$ cat config.mk
export PLATFORM = asap7
export DESIGN_NAME = imem_fetch_ctrl_flat
export DESIGN_NICKNAME = d
export VERILOG_FILES = /design/src/rtl/imem_fetch_if.sv /design/src/rtl/imem_fetch_ctrl.sv /design/src/flat_wrapper.sv
export SDC_FILE = /design/constraint.sdc
export NUM_CORES = 1
export LEC_CHECK = 0
export ABC_CLOCK_PERIOD_IN_PS = 290
export BUFFER_PORTS_ARGS = -buffer_cell BUFx2_ASAP7_75t_R
export CORE_ASPECT_RATIO = 1.75
export CORE_MARGIN = 1
export CORE_UTILIZATION = 60
export CORNER = BC
export DETAILED_ROUTE_END_ITERATION = 10
export PLACE_DENSITY = 0.81
export SLEW_MARGIN = 20
export SYNTH_ARGS = -nofsm -noshare
export SYNTH_HDL_FRONTEND = slang
export SYNTH_SLANG_ARGS = --single-unit
$ cat constraint.sdc
# times in ps, capacitances in fF
create_clock -name clk -period 290 [get_ports clk]
set_clock_uncertainty 10 [all_clocks]
set_input_delay 29 -clock clk [delete_from_list [all_inputs] [get_ports clk]]
set_output_delay 29 -clock clk [all_outputs]
set_load 3 [all_outputs]
$ cat src/rtl/imem_fetch_if.sv
// Fetch-side bus bundle: imem read port plus the instruction handshake to decode.
//   master (fetch controller): drives imem_addr, instr, instr_pc, instr_valid;
//                              samples imem_q, instr_ready.
//   slave  (imem + decode)   : the opposite directions.
interface imem_fetch_if #(
  parameter int unsigned ADDR_WIDTH = 6,
  parameter int unsigned DATA_WIDTH = 32
);
  logic [ADDR_WIDTH-1:0] imem_addr;
  logic [DATA_WIDTH-1:0] imem_q;
  logic [DATA_WIDTH-1:0] instr;
  logic [ADDR_WIDTH+1:0] instr_pc;
  logic                  instr_valid;
  logic                  instr_ready;

  modport master (
    output imem_addr, instr, instr_pc, instr_valid,
    input  imem_q, instr_ready
  );

  modport slave (
    input  imem_addr, instr, instr_pc, instr_valid,
    output imem_q, instr_ready
  );
endinterface

$ cat src/rtl/imem_fetch_ctrl.sv
// Instruction fetch sequencer: holds the fetch PC, reads the combinational imem
// every cycle and buffers fetched words in a small prefetch FIFO presented to
// decode with valid/ready.
// Ports:
//   clk, reset          - clock, synchronous active-high reset
//   start, halt         - run control pulses (halt wins when both are high)
//   redirect_valid/_pc  - load new fetch PC (byte address) and flush the FIFO
//   busy, done          - state==RUN / state==DONE
//   bus (master)        - imem_addr/imem_q and instr/instr_pc/instr_valid/instr_ready
// Build option: define FETCH_WRAP_EN to wrap fetch_pc past the last word
// instead of stopping in DONE.
module imem_fetch_ctrl #(
  parameter int unsigned ADDR_WIDTH = 6,
  parameter int unsigned DATA_WIDTH = 32,
  parameter int unsigned QDEPTH     = 2
) (
  input  logic                  clk,
  input  logic                  reset,
  input  logic                  start,
  input  logic                  halt,
  input  logic                  redirect_valid,
  input  logic [ADDR_WIDTH+1:0] redirect_pc,
  output logic                  busy,
  output logic                  done,
  imem_fetch_if.master          bus
);

  localparam int unsigned PTR_W = 2;
  localparam int unsigned CNT_W = 3;
  localparam logic [ADDR_WIDTH-1:0] LAST_PC = '1;

  typedef enum logic [1:0] {S_IDLE, S_RUN, S_HALT, S_DONE} state_t;

  state_t                 state, state_nxt;
  logic [ADDR_WIDTH-1:0]  fetch_pc;
  logic [CNT_W-1:0]       count, cnt_nxt, cnt_left;
  logic [PTR_W-1:0]       rd_ptr, wr_ptr, rd_nxt;
  logic [DATA_WIDTH-1:0]  q_data [2**PTR_W];
  logic [ADDR_WIDTH-1:0]  q_pc   [2**PTR_W];
  logic [DATA_WIDTH-1:0]  instr_q;
  logic [ADDR_WIDTH+1:0]  instr_pc_q;
  logic                   instr_valid_q;
  logic                   deq, fetch;
  logic                   unused_pc_lsb;

  assign unused_pc_lsb = ^redirect_pc[1:0];

  assign bus.imem_addr   = fetch_pc;
  assign bus.instr       = instr_q;
  assign bus.instr_pc    = instr_pc_q;
  assign bus.instr_valid = instr_valid_q;

  function automatic logic [PTR_W-1:0] ptr_inc(input logic [PTR_W-1:0] p);
    return (p == PTR_W'(QDEPTH - 1)) ? '0 : p + PTR_W'(1);
  endfunction

  // State register
  always_ff @(posedge clk) begin
    if (reset) state <= S_IDLE;
    else       state <= state_nxt;
  end

  // Next state, fetch/dequeue decisions and FIFO bookkeeping
  always_comb begin
    state_nxt = state;
    deq       = instr_valid_q && bus.instr_ready;
    fetch     = (state == S_RUN) && !redirect_valid &&
                ((count < CNT_W'(QDEPTH)) || deq);
    cnt_left  = count - CNT_W'(deq);
    cnt_nxt   = cnt_left + CNT_W'(fetch);
    rd_nxt    = deq ? ptr_inc(rd_ptr) : rd_ptr;
    case (state)
      S_IDLE, S_HALT: if (start && !halt) state_nxt = S_RUN;
      S_RUN: begin
`ifdef FETCH_WRAP_EN
        if (halt) state_nxt = S_HALT;
`else
        // Once the last word is fetched there is nothing left to resume.
        if (fetch && (fetch_pc == LAST_PC)) state_nxt = S_DONE;
        else if (halt)                      state_nxt = S_HALT;
`endif
      end
      S_DONE: if (redirect_valid) state_nxt = S_RUN;
      default: state_nxt = S_IDLE;
    endcase
  end

  // Fetch PC, prefetch FIFO and registered outputs
  always_ff @(posedge clk) begin
    if (reset) begin
      fetch_pc      <= '0;
      count         <= '0;
      rd_ptr        <= '0;
      wr_ptr        <= '0;
      instr_q       <= '0;
      instr_pc_q    <= '0;
      instr_valid_q <= 1'b0;
      busy          <= 1'b0;
      done          <= 1'b0;
      for (int i = 0; i < 2**PTR_W; i++) begin
        q_data[i] <= '0;
        q_pc[i]   <= '0;
      end
    end else begin
      busy <= (state_nxt == S_RUN);
      done <= (state_nxt == S_DONE);
      if (redirect_valid) begin
        fetch_pc      <= redirect_pc[ADDR_WIDTH+1:2];
        count         <= '0;
        rd_ptr        <= '0;
        wr_ptr        <= '0;
        instr_valid_q <= 1'b0;
      end else begin
        if (fetch) begin
          q_data[wr_ptr] <= bus.imem_q;
          q_pc[wr_ptr]   <= fetch_pc;
          wr_ptr         <= ptr_inc(wr_ptr);
          fetch_pc       <= fetch_pc + ADDR_WIDTH'(1);
        end
        rd_ptr        <= rd_nxt;
        count         <= cnt_nxt;
        instr_valid_q <= (cnt_nxt != '0);
        // New head: the word being fetched if nothing older remains,
        // otherwise the stored entry at the next read pointer.
        if (fetch && (cnt_left == '0)) begin
          instr_q    <= bus.imem_q;
          instr_pc_q <= {fetch_pc, 2'b00};
        end else if (cnt_left != '0) begin
          instr_q    <= q_data[rd_nxt];
          instr_pc_q <= {q_pc[rd_nxt], 2'b00};
        end
      end
    end
  end

endmodule

$ cat src/flat_wrapper.sv
// flat-port wrapper written by rule: the top's interface ports become plain ports
module imem_fetch_ctrl_flat 
#(
  parameter int unsigned ADDR_WIDTH = 6,
  parameter int unsigned DATA_WIDTH = 32,
  parameter int unsigned QDEPTH     = 2
)
  (clk, reset, start, halt, redirect_valid, redirect_pc, busy, done, bus_imem_addr, bus_instr, bus_instr_pc, bus_instr_valid, bus_imem_q, bus_instr_ready);
  imem_fetch_if #(.ADDR_WIDTH(ADDR_WIDTH), .DATA_WIDTH(DATA_WIDTH)) bus_i ();
  input  logic clk;
  input  logic reset;
  input  logic start;
  input  logic halt;
  input  logic redirect_valid;
  input  logic [ADDR_WIDTH+1:0] redirect_pc;
  output logic busy;
  output logic done;
  output wire logic [$bits(bus_i.imem_addr)-1:0] bus_imem_addr;
  output wire logic [$bits(bus_i.instr)-1:0] bus_instr;
  output wire logic [$bits(bus_i.instr_pc)-1:0] bus_instr_pc;
  output wire logic [$bits(bus_i.instr_valid)-1:0] bus_instr_valid;
  input wire logic [$bits(bus_i.imem_q)-1:0] bus_imem_q;
  input wire logic [$bits(bus_i.instr_ready)-1:0] bus_instr_ready;
  assign bus_imem_addr = bus_i.imem_addr;
  assign bus_instr = bus_i.instr;
  assign bus_instr_pc = bus_i.instr_pc;
  assign bus_instr_valid = bus_i.instr_valid;
  assign bus_i.imem_q = bus_imem_q;
  assign bus_i.instr_ready = bus_instr_ready;
  imem_fetch_ctrl #(.ADDR_WIDTH(ADDR_WIDTH), .DATA_WIDTH(DATA_WIDTH), .QDEPTH(QDEPTH)) u_core (.clk(clk), .reset(reset), .start(start), .halt(halt), .redirect_valid(redirect_valid), .redirect_pc(redirect_pc), .busy(busy), .done(done), .bus(bus_i));
endmodule
# Word-level counts from Yosys, hierarchy flattened
# Memories as Yosys holds them, arrays and structs flattened.
# Index checks and enable logic that the tools add are counted.
# totals
regBits,58
ram_bits,152
output_inout_bits,49
wordCells,73
mem_count,2
# classes
n_addsub,5
n_lt_le_gt_ge,1
eq_ne,8
mux,26
bitwise,1
n_reduce_logical,20
# memory_table
memory,depth,width,rd,rd_clocked_by_memory_dff,wr,line_no,text
u_core.q_data,4,32,1,0,4,imem_fetch_ctrl.sv:38,logic [DATA_WIDTH-1:0] q_data [2**PTR_W];
u_core.q_pc,4,6,1,0,4,imem_fetch_ctrl.sv:39,logic [ADDR_WIDTH-1:0] q_pc [2**PTR_W];
# op_table
operator,n
2-to-1 mux 32 bit,3
OR reduction 32 bit,1
2-to-1 mux 2 bit,9
2-to-1 mux 6 bit,3
2-to-1 mux 8 bit,2
equality test 2 x 1 -> 1 bit (second input constant),4
2-to-1 mux 1 bit,8
adder 6 x 1 -> 6 bit (second input constant),1
equality test 2 bit (second input constant),3
equality test 6 bit (second input constant),1
logical AND 1 bit,6
one-hot mux 2 bit (3 select lines),1
nonzero test 3 bit,2
OR reduction 6 bit,1
adder 2 x 1 -> 2 bit (second input constant),2
nonzero test 2 bit,2
OR reduction 2 bit,2
adder 3 x 1 -> 3 bit,1
logical NOT 3 bit,1
less-than comparator 3 x 2 -> 1 bit (second input constant),1
subtractor 3 x 1 -> 3 bit,1
logical NOT 1 bit,2
logical NOT 2 bit,1
AND reduction 2 bit,1
2 further kinds,2

# Logic depth before layout (Yosys ltp)
# Gate-level depths: netlist of run 1.
# logic_depth
ltp_word,9
mapped_depth,8
depth_no_buf,5

# Least setup slack after synthesis of run 1
# OpenSTA, ideal clock, no wires.
# synth_path
path_type,register to register
start,register u_core.state[0]
end,memory u_core.q_data[3][4]
setup_time_ps,14.5
t_arrival_ps,186.3
path_slack_ps,79.2
stages_incl_launch_ff,8
path_buffers,2
path_cell_list,DFFHQNx1 INVx1 AND2x2 NAND2x1 BUFx2 BUFx3 OR5x1 OAI21x1
# synth_rtl
item,line_no,text
start: declaration,imem_fetch_ctrl.sv:34,"state_t state, state_nxt;"
start signal: assignment,imem_fetch_ctrl.sv:60,else state <= state_nxt;
end: declaration,imem_fetch_ctrl.sv:38,

# Final worst setup path of run 1
# layout_path
start,register u_core.rd_ptr[0]
end,"register u_core.instr_q[24], in the netlist u_core.bus.instr[24]"
# layout_between
elab_chain_len,6
elab_cells_between_ends,7
classes_between,add/sub (1); eq/ne (1); mux (4); memory (1)
# layout_lines
item,line_no,text
start: declaration,imem_fetch_ctrl.sv:37,"logic [PTR_W-1:0] rd_ptr, wr_ptr, rd_nxt;"
start signal: assignment,imem_fetch_ctrl.sv:120,rd_ptr <= rd_nxt;
adder 2 x 1 -> 2 bit or equality test 2 x 1 -> 1 bit (tied branches),imem_fetch_ctrl.sv:54,return (p == PTR_W'(QDEPTH - 1)) ? '0 : p + PTR_W'(1);
2-to-1 mux 2 bit,imem_fetch_ctrl.sv:54,
2-to-1 mux 2 bit (*),imem_fetch_ctrl.sv:71,rd_nxt = deq ? ptr_inc(rd_ptr) : rd_ptr;
memory read (4 x 32 bit) (*),-,
2-to-1 mux 32 bit (*),imem_fetch_ctrl.sv:128,end else if (cnt_left != '0) begin
2-to-1 mux 32 bit (*),imem_fetch_ctrl.sv:125,if (fetch && (cnt_left == '0)) begin
end signal: assignment,imem_fetch_ctrl.sv:126,instr_q <= bus.imem_q;
end signal: assignment,imem_fetch_ctrl.sv:129,instr_q <= q_data[rd_nxt];
end: declaration,imem_fetch_ctrl.sv:40,logic [DATA_WIDTH-1:0] instr_q;
# Every way passes the cells marked *; elsewhere a longest branch is shown, timed or not. The select of a mux whose other input is x is not followed.
# A chain may end at the register's enable or synchronous reset.

==> impl_results.md, run 1 <==
- Fin Hold WS: 0.987 ps
- TritonCTS clock tree: built
- Leading cell type in the layout, fill and taps excluded: DFFHQNx1
- Top cell type's share of synthesized area: 38.0%
- Routed wire length: 3690 microns
- XOR/XNOR Fraction of Synth Area: 0.603%
- Synthesis-stage register bit count: 208
- Initial core utilization: 61.0%
- Gpl congestion: 0.553
- Routed length per placed instance: 2.56 microns
- Footprint of the multi-input gates: 84.1 sq um
- Fin. max-slew vios: 0
- Core area: 261 sq um
- CP endpoint: u_core.bus.instr[24]
- Row cnt: 79
- Total GRT Usage: 12.8%
- Yosys cell types: 36
- Clock Pin Slew Worst Setup and Hold Paths: 15 ps
- Flop2flop setup slack: 43 ps
- Syn Std Cell Area: 160 sq um
- Max-capacitance violation count: 0
- Post-layout minimum cycle time: 247 ps
- Mapped Cells: 1176
- Sequential area share after synthesis: 38.0%
- Hold Crit Class: input pin to flop
- Setup TNS: 0 ps
- Fillers: 1328
- Via/cell ratio: 8.54
- Origin of the critical flop-to-flop path: u_core.rd_ptr[0]
- Pwr dens: 13200 nW/um^2
- Max VDD drop: 5470 uV
- Largest net degree at the start of global routing: 77
- Compound-Gate Fraction of Synth Area: 34.5%
- First-pass iteration count of the detailed router: 4
- Largest family of logic cells by synthesized area: compound AO/OA/AOI/OAI gates
- Critical Path AT: 284 ps
- Area contributors post-synth: DFFHQNx1 (38%), OAI21x1 (8.7%), AO21x1 (6.3%)
- Tcrit/Tclk final: 85.3%
- Adder-cell share of the synthesized area: 0%
- Total CTS buffers: 12
- Worst-path fanout max: 46
- IO Port Bufs: 90
- Most frequent cells in the layout: DFFHQNx1 (207), BUFx2 (171), OAI21x1 (119), AO21x1 (113), INVx1 (90)
- Initial drt markers: 343
- Die extent in x: 14.3 microns
- Worst EP required: 326 ps
- Antenna Cells: 0
- Sequential cell area: 60.7 sq um
- Fmax: 4040 MHz
- Die area: 338 sq um
- CTS resizes: 0
- Vias post-DR: 12300
- CP Launch Type: flop
- Yosys warning total: 1
- DP Wirelength: 2250 microns
- Drt drc: 0
- Clock latency on the worst-skew pair: 63 ps
- Area Overhead vs Synth: 10.2%
- Total Nets Final: 1323
- IO Pins: 95
- Setup violations, final: 0
- CP Capture Type: flop
- Final Hold Fails: 0
- Worst Setup SP: u_core.rd_ptr[0]
- R2R Path End: u_core.bus.instr[24]
- Status: complete, no violations
- Vias in the first global route: 11300
- Leakage: 111 nW
- Syn Area/Cell: 0.136 sq um
- Total grt overflow: 0
- Simple-Gate Fraction of Synth Area: 17.6%
- Slew @ Worst Pin: 151 ps
- RSZ-0062 raised after global routing: no
- Slew HR: 52.7%
- Share of cells above drive strength 1: 36.2%
- Synth area leader: DFFHQNx1
- Clock tree buffer depth: 3
- Maximum level of the CTS H-tree: 1
- R2R depth: 6
- Clk root buf: BUFx8
- Antenna-violating nets left: 0
- Clock Sink Count: 208
- Vert. Die Dim: 23.6 microns
- First-pass GRT wire length: 5760 microns
- CP Class: flop to flop
## where the power goes
part	switching (mW)	internal (mW)	total (mW)
sequential	0.0258	1.12	1.15
combinational	0.180	0.133	0.313
clock	0.403	0.449	0.852
total	0.608	1.71	2.31
## worst max-delay path: stages, from the launching register on
cell and delay, ps:
DFFHQNx2 63, BUFx3 42, AND2x2 32, AO21x1 16, OA21x2 18, OA222x2 24
AOI221x1 11
## per-layer routing
layer | GRT usage (%) | up-vias | routed length, microns
M1 | - | 4544 | -
M2 | 26.9 | 6737 | 1190
M3 | 29.9 | 925 | 2030
M4 | 1.86 | 104 | 351
M5 | 2.89 | 0 | 112
M6 | 0 | 0 | 0
M7 | 0 | - | 0
## cell type report
| cell class | instances | share of cell area [%] |
|---|---|---|
| clock buffer | 16 | 2.57 |
| clock inverter | 4 | 0.323 |
| inverter | 93 | 2.36 |
| multi-input combinational | 744 | 47.8 |
| sequential | 208 | 34.5 |
| tap | 158 | 2.62 |
| tie | 2 | 0.0498 |
| timing repair buffer | 216 | 9.73 |
## worst min-delay path by stage
stage / to / cells after the start / from
finish: u_core.state[0] / 5 / halt
global route: u_core.state[0] / 5 / halt
CTS: u_core.state[0] / 5 / halt
detailed placement: u_core.q_data[2][27] / 1 / u_core.q_data[2][27]
global placement: u_core.q_data[2][24] / 1 / u_core.q_data[2][24]
floorplan: u_core.q_pc[2][2] / 1 / u_core.q_pc[2][2]
## state kept, by name, summed over array words and instances, names as in the netlist
name	cells
u_core.bus.imem_addr	6
u_core.bus.instr	32
u_core.bus.instr_pc	6
u_core.bus.instr_valid	1
u_core.busy	1
u_core.count	3
u_core.done	1
u_core.q_data	128
u_core.q_pc	24
u_core.rd_ptr	2
u_core.state	2
u_core.wr_ptr	2
## cell usage after synthesis (all sizes together)
cell type	count
OAI22	40
AOI21	3
OR3	87
OR2	6
OA211	6
OA22	35
AND5	2
AO32	2
DFFHQN	208
AO21	115
XNOR2	6
NOR2	8
INV	93
AND2	84
OR5	38
BUF	130
AO222	2
OR4	44
AND4	4
OA21	44
AND3	14
TIELO	1
NAND2	10
AOI221	36
OA222	36
AO221	2
OAI21	119
AO33	1
## cell families after synthesis
group | count (synthesis)
xor gates and xnor gates | 6
other | 1
and+or+nand+nor | 297
AOI/OAI and AO/OA | 441
DFF | 208
buffers and inverters | 223
## metrics by stage
stage               instances  setup WS [ps]  utilization (%)  total power, mW  cell area (sq um)
finish                   1441           42.6             67.2             2.31                176
global route             1441           38.4             67.2             2.35                176
CTS                      1441           48.4             67.2             2.31                176
detailed placement       1339           46.7             63.0             1.47                165
global placement         1339           49.0             63.0             1.47                165
floorplan                1177           79.2                -             1.42                160
## repair_timing
| item | 4_1_cts | 5_1_grt |
|---|---|---|
| hold buffers | 82 | 0 |
| setup buffers | 0 | 0 |
| endpoints found under the setup margin | 0 | 0 |
| hold endpoints to repair | 164 | 0 |
Note: power is estimated with default switching activity, not from simulation.
==> run 2: changes to the inputs <==
- ABC_AREA: default -> 1
- PLACE_DENSITY: 0.81 -> 0.82
==> run 2 against run 1 <==
  * Critical path type unchanged
  * Critical endpoint is now u_core.q_data[0][25]
  * Largest cell class unchanged
  * Sequential power hardly changed
  * Combinational power grew 4%
  * Clock power is 2.6% lower
  * Core utilization increased by 4.7 points
  * Sequential share of layout area down 1.4 points
  * Critical path depth rose by 2
==> impl_results.md, run 2 <==
- Status: complete, no violations
- Share of cells above drive strength 1: 28.9% (-7.3 points)
- Clk root buf: BUFx4
- Max-capacitance violation count: 0 (unchanged)
- Fmax: 3870 MHz (-4.4%)
- DP Wirelength: 2080 microns (-7.4%)
- Clock tree buffer depth: 3 (unchanged)
- Core area: 255 sq um (-2.6%)
- Top cell type's share of synthesized area: 39.0% (+1.0 points)
- Worst EP required: 345 ps (+18 ps)
- Setup violations, final: 0 (unchanged)
- TritonCTS clock tree: built
- Max VDD drop: 4640 uV (-15%)
- Hold Crit Class: input pin to flop
- Critical Path AT: 313 ps (+29 ps)
- Clock Sink Count: 208 (unchanged)
- Most frequent cells in the layout: BUFx2 (284), INVx1 (209), DFFHQNx1 (208), AO21x1 (143), NOR2x1 (132)
- Worst-path fanout max: 14 (-70%)
- Total GRT Usage: 13.0% (+0.22 points)
- Pwr dens: 12600 nW/um^2 (-4.5%)
- CP Class: flop to flop
- Tcrit/Tclk final: 89.2% (+3.9 points)
- Syn Std Cell Area: 155 sq um (-2.6%)
- Largest Register: u_core.q_data
- Max reg flops: 128 (unchanged)
- Antenna-violating nets left: 0 (unchanged)
- Routed wire length: 3500 microns (-5.0%)
- Synth cell count leaders: INVx1 (211), DFFHQNx1 (208), AO21x1 (145)
- Slew HR: 59.0% (+6.3 points)
- Total Nets Final: 1554 (+17%)
- Setup TNS: 0 ps (unchanged)
- Row cnt: 78 (-1.3%)
- CP Launch Type: flop
- Setup Fix Bufs, Post-CTS: 0 (unchanged)
- Vias in the first global route: 11300 (+0.44%)
- Final Hold Fails: 0 (unchanged)
- Most used DFF post-synth: DFFHQNx1
- Vert. Die Dim: 23.3 microns (-1.2%)
- Antenna Cells: 0 (unchanged)
- Total grt overflow: 0 (unchanged)
- First-pass GRT wire length: 5540 microns (-3.8%)
- Mapped Cells: 1257 (+6.9%)
- Die extent in x: 14.2 microns (-1.1%)
- Clock Pin Slew Worst Setup and Hold Paths: 13 ps (-2 ps)
- Top-count cell post-synth: INVx1
- Initial drt markers: 168 (-51%)
- Leakage: 114 nW (+2.4%)
- Synth area leader: DFFHQNx1
- IO Pins: 95 (unchanged)
- Via/cell ratio: 7.03 (-18%)
- Largest net degree at the start of global routing: 55 (-29%)
- Clock latency on the worst-skew pair: 71 ps (+8 ps)
- RSZ-0062 raised after global routing: no
- First-pass iteration count of the detailed router: 6 (+2)
- Maximum level of the CTS H-tree: 1 (unchanged)
- Total CTS buffers: 22 (+10)
- IO Port Bufs: 90 (unchanged)
- Vias post-DR: 11800 (-4.2%)
- Syn Area/Cell: 0.124 sq um (-8.8%)
- Yosys cell types: 31 (-14%)
- CP Capture Type: flop
- Synthesis-stage register bit count: 208 (unchanged)
- Fin. max-slew vios: 0 (unchanged)
- Drt drc: 0 (unchanged)
- Yosys warning total: 1 (unchanged)
- Async SR Flop Fraction: 0% (unchanged)
- Final core occ: 71.9% (+4.7 points)
- Gpl congestion: 0.550 (-0.58%)
- Initial core utilization: 61.0% (about the same)
- Area Overhead vs Synth: 17.8%
- Leading cell type in the layout, fill and taps excluded: BUFx2
- Sequential area share after synthesis: 39.0% (+1.0 points)
- Routed length per placed instance: 2.09 microns (-18%)
- Post-layout minimum cycle time: 259 ps (+11.3 ps)
- Die area: 330 sq um (-2.3%)
- Slew @ Worst Pin: 131 ps (-20.3 ps)
- Area contributors post-synth: DFFHQNx1 (39%), AO21x1 (8.2%), NOR2x1 (7.4%)
-- run 2: cell types whose count changed after synthesis, moves of 40 or more --
cell and change:
NAND2x1 +78, OR3x1 -86, OR4x1 -42, INVx1 +121
AOI21x1 +81, AND2x2 -40, NOR2x1 +125
-- run 2: worst paths after layout --
path	cells past startpoint	from	endpoint	slack, ps
setup / recovery	8	u_core.state[1]	u_core.q_data[0][25]	31
hold / removal	6	bus_imem_q[15]	u_core.q_data[1][15]	4
setup reg to reg	8	u_core.state[1]	u_core.q_data[0][25]	31
hold reg to reg	1	u_core.q_pc[0][1]	u_core.q_pc[0][1]	25
-- run 2: cell type report --
type / count / area [sq um]
clock inverters: 1 / 0.321
multi-input cells: 742 / 77.9
clock buffers: 36 / 5.25
flip-flops and latches: 208 / 60.7
well taps: 156 / 4.55
fillers: 1259 / 71.6
repair buffers: 317 / 24.9
inverters: 215 / 9.55
tie cells: 2 / 0.0875
-- run 2: repair_timing --
item / 4_1_cts / 5_1_grt
endpoints found under the setup margin: 0 / 0
hold buffers: 185 / 2
gates resized for setup: 0 / 0
hold endpoints to repair: 184 / 3
-- run 2: cell families (layout without fill, tap and decap cells) --
family | after synthesis | in the layout | share of synthesized area [%]
flip-flops | 208 | 208 | 39.0
AO/OA/AOI/OAI | 450 | 450 | 32.7
other | 1 | 2 | 0.0281
XOR/XNOR | 8 | 8 | 0.825
buffers and inverters | 306 | 569 | 11.0
AND/OR/NAND/NOR | 284 | 284 | 16.5
-- run 2: per-layer routing --
metal	GRT usage (%)	vias to the layer above	share of wire, %	wire length, microns
M5	2.59	0	2.6	92
M2	26.4	6406	32	1110
M7	0	-	0	0
M3	30.9	726	55	1930
M6	0	0	0	0
M4	2.40	101	11	372
M1	-	4564	-	-
-- run 2: per-stage QoR --
stage	instances	setup WS (ps)	power [mW]	hold WS, ps	cell area [sq um]
after floorplan	1258	60.3	1.39	22.1	156
after global placement	1453	46.1	1.45	24.0	164
after detailed placement	1453	45.9	1.45	24.4	164
after CTS	1675	37.4	2.30	0.0748	183
after global routing	1677	23.3	2.35	0.238	183
final	1677	31.3	2.30	3.79	183
-- run 2: report_power, final --
group | switching, mW | internal [mW]
clock network | 0.382 | 0.448
logic | 0.189 | 0.138
registers | 0.0201 | 1.12
total | 0.591 | 1.71
-- run 2: worst max-delay path, cell delays in order, from the launching register on --
cell and delay [ps]:
DFFHQNx1 41, INVx1 18, NOR2x1 20, NAND2x2 24
NOR2x1 27, NAND2x2 44, BUFx6f 29, OAI22x1 10
BUFx2 16
